**config.mk**
```make
export PLATFORM = ihp-sg13g2
export DESIGN_NAME = mhz1_cycle_stretcher
export DESIGN_NICKNAME = d
export VERILOG_FILES = /design/src/rtl/bbc_timing_pkg.sv /design/src/rtl/mhz1_cycle_stretcher_slot_timebase.sv /design/src/rtl/mhz1_cycle_stretcher.sv
export SDC_FILE = /design/constraint.sdc
export NUM_CORES = 1
export LEC_CHECK = 0
export BUFFER_PORTS_ARGS = -buffer_cell sg13g2_buf_2
export CAP_MARGIN = 20
export CORE_MARGIN = 17
export CORE_UTILIZATION = 24
export DETAILED_ROUTE_END_ITERATION = 12
export PLACE_DENSITY = 0.44
export REMOVE_ABC_BUFFERS = 1
export SLEW_MARGIN = 0
export SYNTH_ARGS = -nofsm -noshare
export SYNTH_HDL_FRONTEND = slang
export SYNTH_SLANG_ARGS = --single-unit
```
**constraint.sdc**
```tcl
create_clock -name clk -period 1.65 [get_ports clk]
set_clock_uncertainty 0.05 [all_clocks]
set_input_delay 0 -clock clk [delete_from_list [all_inputs] [get_ports clk]]
set_output_delay 0 -clock clk [all_outputs]
set_load 0.03 [all_outputs]
```
**src/rtl/bbc_timing_pkg.sv**
```systemverilog
// -----------------------------------------------------------------------------
// bbc_timing_pkg
//
// Shared timing definitions for the 2 MHz / 1 MHz clock-enable generator.
//
// Contents:
//   stretch_state_e     - CPU-cycle stretcher states (IDLE, SYNC, ACCESS)
//   SLOT_A / SLOT_B     - encoding of the 1 MHz half-period flag (ph1m)
//   DEFAULT_CLK_PER_2M  - system clocks per 2 MHz slot at 32 MHz
//   div_width()         - counter width needed for a given slot length
// -----------------------------------------------------------------------------
package bbc_timing_pkg;

  // IDLE   : normal 2 MHz CPU cycles.
  // SYNC   : request arrived in slot B; waiting out that slot so the
  //          access can start aligned to a 1 MHz period.
  // ACCESS : the CPU cycle is held for the slot B that completes the
  //          1 MHz period.
  typedef enum logic [1:0] {
    IDLE   = 2'd0,
    SYNC   = 2'd1,
    ACCESS = 2'd2
  } stretch_state_e;

  // ph1m value during each half of a 1 MHz period.
  localparam logic SLOT_A = 1'b0;
  localparam logic SLOT_B = 1'b1;

  // 32 MHz system clock / 2 MHz slot rate.
  localparam int DEFAULT_CLK_PER_2M = 16;

  // Width of a counter that must hold 0..clk_per_slot-1.
  function automatic int div_width(input int clk_per_slot);
    return (clk_per_slot <= 2) ? 1 : $clog2(clk_per_slot);
  endfunction

endpackage : bbc_timing_pkg

```
**src/rtl/mhz1_cycle_stretcher_slot_timebase.sv**
```systemverilog
// -----------------------------------------------------------------------------
// slot_timebase
//
// Free-running 2 MHz slot counter and 1 MHz phase flag. The timebase never
// stalls; the stretcher only decides which slot ends become CPU cycle ends.
//
// Parameters:
//   CLK_PER_2M  system clocks per 2 MHz slot (even, >= 4)
//
// Ports:
//   clk          in   system clock
//   reset        in   synchronous active-high reset (div_cnt=0, ph1m=SLOT_A)
//   decision_pt  out  high in the cycle whose closing edge is the decision
//                     point (div_cnt == CLK_PER_2M-2)
//   slot_end     out  high in the last cycle of a slot (div_cnt == CLK_PER_2M-1)
//   slot_b       out  current slot is slot B (ph1m, a flop output)
// -----------------------------------------------------------------------------
module slot_timebase
  import bbc_timing_pkg::*;
#(
  parameter int CLK_PER_2M = DEFAULT_CLK_PER_2M
) (
  input  logic clk,
  input  logic reset,
  output logic decision_pt,
  output logic slot_end,
  output logic slot_b
);

  localparam int CW = div_width(CLK_PER_2M);
  localparam logic [CW-1:0] DIV_LAST   = CW'(CLK_PER_2M - 1);
  localparam logic [CW-1:0] DIV_DECIDE = CW'(CLK_PER_2M - 2);

  logic [CW-1:0] div_cnt_reg;
  logic          ph1m_reg;

  // ph1m flips exactly when the counter wraps, so a 1 MHz period is always
  // one slot A followed by one slot B.
  always_ff @(posedge clk) begin
    if (reset) begin
      div_cnt_reg <= '0;
      ph1m_reg    <= SLOT_A;
    end else if (div_cnt_reg == DIV_LAST) begin
      div_cnt_reg <= '0;
      ph1m_reg    <= ~ph1m_reg;
    end else begin
      div_cnt_reg <= div_cnt_reg + 1'b1;
    end
  end

  assign decision_pt = (div_cnt_reg == DIV_DECIDE);
  assign slot_end    = (div_cnt_reg == DIV_LAST);
  assign slot_b      = (ph1m_reg == SLOT_B);

endmodule : slot_timebase

```
**src/rtl/mhz1_cycle_stretcher.sv**
```systemverilog
// -----------------------------------------------------------------------------
// mhz1_cycle_stretcher
//
// Produces the 2 MHz CPU clock enable and the 1 MHz peripheral clock enable.
// A CPU cycle flagged by the address decoder as a 1 MHz access is stretched
// so the access covers one whole 1 MHz period (slot A + slot B):
//   request decided in slot A -> cycle lasts 2 slots
//   request decided in slot B -> cycle lasts 3 slots (waits for next slot A)
//
// Parameters:
//   CLK_PER_2M  system clocks per 2 MHz slot (even, >= 4)
//
// Ports:
//   clk         in   system clock (32 MHz nominal)
//   reset       in   synchronous active-high reset; aborts any stretch
//   mhz1_req    in   address decoder's 1 MHz region flag for this CPU cycle
//   stretch_en  in   0 = ignore mhz1_req, never stretch
//   cpu_clken   out  one-clk pulse ending each CPU cycle
//   mhz1_clken  out  one-clk pulse at the end of every 1 MHz period
//   mhz1_phase  out  0 in slot A, 1 in slot B
//   stretching  out  high while the CPU cycle is being held
//   io_commit   out  one-clk pulse with cpu_clken ending a stretched access
//
// All outputs are flops. Pulses are computed at the decision-point edge so
// they are high exactly during the slot-end cycle that follows it.
// -----------------------------------------------------------------------------
module mhz1_cycle_stretcher
  import bbc_timing_pkg::*;
#(
  parameter int CLK_PER_2M = DEFAULT_CLK_PER_2M
) (
  input  logic clk,
  input  logic reset,
  input  logic mhz1_req,
  input  logic stretch_en,
  output logic cpu_clken,
  output logic mhz1_clken,
  output logic mhz1_phase,
  output logic stretching,
  output logic io_commit
);

  logic decision_pt;
  logic slot_end;
  logic slot_b;

  slot_timebase #(
    .CLK_PER_2M (CLK_PER_2M)
  ) u_timebase (
    .clk         (clk),
    .reset       (reset),
    .decision_pt (decision_pt),
    .slot_end    (slot_end),
    .slot_b      (slot_b)
  );

  stretch_state_e state_reg;
  logic           cpu_clken_reg;
  logic           mhz1_clken_reg;
  logic           stretching_reg;
  logic           io_commit_reg;

  logic req;
  assign req = mhz1_req & stretch_en;

  // Single FSM + output register block. Inputs are only looked at on the
  // decision-point edge while IDLE; once a stretch starts it runs to
  // completion regardless of mhz1_req / stretch_en.
  always_ff @(posedge clk) begin
    if (reset) begin
      state_reg      <= IDLE;
      cpu_clken_reg  <= 1'b0;
      mhz1_clken_reg <= 1'b0;
      stretching_reg <= 1'b0;
      io_commit_reg  <= 1'b0;
    end else begin
      // Pulses default low so they last exactly the slot-end cycle.
      cpu_clken_reg  <= 1'b0;
      mhz1_clken_reg <= 1'b0;
      io_commit_reg  <= 1'b0;

      if (decision_pt) begin
        // The slot about to end is slot B: that closes a 1 MHz period.
        mhz1_clken_reg <= slot_b;

        case (state_reg)
          IDLE: begin
            if (req) begin
              // Starting in slot B needs one extra slot to realign with
              // the start of a 1 MHz period.
              state_reg      <= slot_b ? SYNC : ACCESS;
              stretching_reg <= 1'b1;
            end else begin
              cpu_clken_reg  <= 1'b1;
            end
          end
          SYNC: begin
            state_reg <= ACCESS;
          end
          ACCESS: begin
            state_reg     <= IDLE;
            cpu_clken_reg <= 1'b1;
            io_commit_reg <= 1'b1;
          end
          default: begin
            state_reg <= IDLE;
          end
        endcase
      end else if (slot_end) begin
        // stretching stays high through the commit slot end and drops on
        // the first cycle of the next CPU cycle.
        stretching_reg <= (state_reg != IDLE);
      end
    end
  end

  assign cpu_clken  = cpu_clken_reg;
  assign mhz1_clken = mhz1_clken_reg;
  assign mhz1_phase = slot_b;
  assign stretching = stretching_reg;
  assign io_commit  = io_commit_reg;

endmodule : mhz1_cycle_stretcher

```
==> flow_summary.toml <==
[die]
ioPinCount = 9
nWellTaps = 0
die_h_um = 96.88
die_area_um2 = 9386
fp.dieW_um = 96.88
core_um2 = 3774
initial_core_util_pct = 25.14
rows = 16

[logic_synthesis]
seq_area_frac_synth_pct = 56.79
yosysWarnings = 1
synth_most_common_cell = "dfrbpq_1"
synthCells = 52
synthTopCellsByArea = "dfrbpq_1, nand3b_1, o21ai_1"
ys_top_cells_by_count = "dfrbpq_1, nor2_1, o21ai_1, nand3b_1, nor2b_1"
syn_avg_cell_area_um2 = 18.25
yosysTopAreaCell = "dfrbpq_1"
ys_ff_latch = 11
synth_cell_types = 20
ys.flop_type = "dfrbpq_1"
yosysTopAreaCellShare_pct = 56.79
syn_area_um2 = 948.9

[grt]
grt.total_usage_pct = 2.362
antenna_found_initial = 0
metal3_usage_pct = 3.335
top_usage_layer = "Metal2"
grt_util_metal2_pct = 6.553
grt_pass1_wl_mm = 2.296
grt_max_degree = 8
grt-ovfl-total = 0
grt_use_metal4_pct = 0
grt_pass1_vias = 394

[clock_network]
cts_tree = "done"
root_buffer = "buf_2"
numCtsBuffers = 3
cts.htree.levels = 1
ctsHoldBuffers = 1
clk_latency_ns = 0.16
clock_sinks = 11
clk_pin_slew_worst_paths_ns = 0.07
clock_path_buffers = 2
cts_setup_buffers = 0
cts_resized = 0

[cells_and_area]
largest_reg_flops = 4
area_growth_pct = 19.69
stdcell_area_um2 = 1136
n_antenna_cell = 0
nets = 80
drive_gt1_share_pct = 17.33
post-route-util_pct = 30.10
fin_cells = 75
fillers = 261

[worst_setup_path]
r2r_setup_slack_ns = 0.77
crit_path_max_incr_delay_ns = 0.36
slowest_stage = "dlygate4sd3_1"
rr_worst_depth = 3
worst_setup_path_start_kind = "input pin"
cp-endpoint = "state_reg[1]"
critPathArrivalTime_ns = 0.88
crit-reg2reg-launch = "u_timebase.div_cnt_reg[1]"
crit_fanout = 7
worstSetupEndpointType = "register"
path_class = "in2reg"
path_cells = "dlygate4sd3_1, buf_2, buf_1, or4_1, o21ai_1"
required_ns = 1.64
cp-startpoint = "reset"
r2r_end = "u_timebase.slot_b"

[detailed_routing]
vias_per_cell = 5.000
drt_iter0_markers = 34
drc = 0
wl_per_cell_um = 17.69
postRouteAntennaNets = 0
vias = 375
drt-total-wl_mm = 1.327
drt-pass1-iter-count = 2

[timing]
period_needed_ns = 0.8941
finalHoldViolCount = 0
tns_ns = 0
finalCritPeriodShare_pct = 54.19
fanout_violations = 0
worst_slack_ns = 0.7559
finalMaxSlewViolations = 0
relSlewSlack_pct = 90.96
setup_viol = 0
worst-slew-pin-transition_ns = 0.2267
whs_ns = 0.06118
grt_setup_unrepaired = "false"
fmax_ghz = 1.118

[placement]
io_buffers = 8
dpl.hpwl_mm = 1.061
dpl_cell_area_um2 = 1087
dp_cells = 70
finalWeightedCongestion = 0.4355
place_ws_ns = 0.7955

[power]
power-per-cell-area_nw_per_um2 = 423.9
power_leakage_nw = 167.0
peakVddDrop_mv = 1.313
finalPower_mw = 0.4815

[worst_hold_path]
hold_path_class = "in2reg"

[job]
maxCapViolCount = 0

[outcome]
status = "finished clean"
cells by family after synthesis:
logic type / after synthesis / synth area share (%)
flops: 11 / 56.79
xor+xnor: 3 / 4.589
compound gates: 7 / 6.692
other cells: 1 / 0.7648
simple gates: 26 / 27.92
buf+inv: 4 / 3.250
report_power, final:
group / internal [mW] / total (mW) / switching (mW)
registers: 0.363 / 0.367 / 0.00452
logic: 0.00968 / 0.0204 / 0.0107
clock network: 0.0382 / 0.0936 / 0.0553
total: 0.411 / 0.482 / 0.0706
worst min path at each step:
stage                     startpoint                        end  slack, ns  cells after the start
final                       mhz1_req                 stretching       0.06                      4
after global routing        mhz1_req               state_reg[1]       0.07                      4
after CTS                   mhz1_req               state_reg[1]       0.05                      4
after detailed placement       reset  u_timebase.div_cnt_reg[2]        0.1                      2
after global placement         reset  u_timebase.div_cnt_reg[2]       0.09                      2
after floorplan                reset  u_timebase.div_cnt_reg[1]      0.003                      1
worst max-delay path, delay by kind of cell:
family                 cells  cell delay (ns)
buffers and inverters      3             0.58
and+or+nand+nor            1             0.22
AOI/OAI and AO/OA          1             0.09
area by class of cell:
cell class	count	area (um^2)	area share, %
tie cells	11	79.83	7.029
multi-input cells	36	372.0	32.75
inverters	3	16.33	1.438
clock inverters	1	5.443	0.4792
repair buffers	10	96.16	8.466
clock buffers	3	27.22	2.396
flip-flops and latches	11	538.9	47.44
cell usage in the layout (no fill, tap or decap), types with 2 or more instances in the layout:
| cell | synthesis | layout |
|---|---|---|
| tiehi | 1 | 11 |
| dfrbpq_1 | 11 | 11 |
| xor2_1 | 3 | 3 |
| a21oi_1 | 2 | 2 |
| inv_1 | 3 | 4 |
| o21ai_1 | 5 | 5 |
| nor2b_1 | 4 | 4 |
| and4_1 | 2 | 2 |
| nand3b_1 | 4 | 4 |
| buf_2 | 0 | 11 |
| nand2_1 | 2 | 2 |
| nand4_1 | 2 | 2 |
| nor2_1 | 5 | 5 |
per-layer routing:
layer   vias up  part of all wire, %  wire [um]
Metal5        -                    0          0
Metal4        0                  2.9         39
Metal3        7                   40        529
Metal2      149                   57        758
Metal1      219                    -          -
Note: power is estimated with default switching activity, not from simulation.
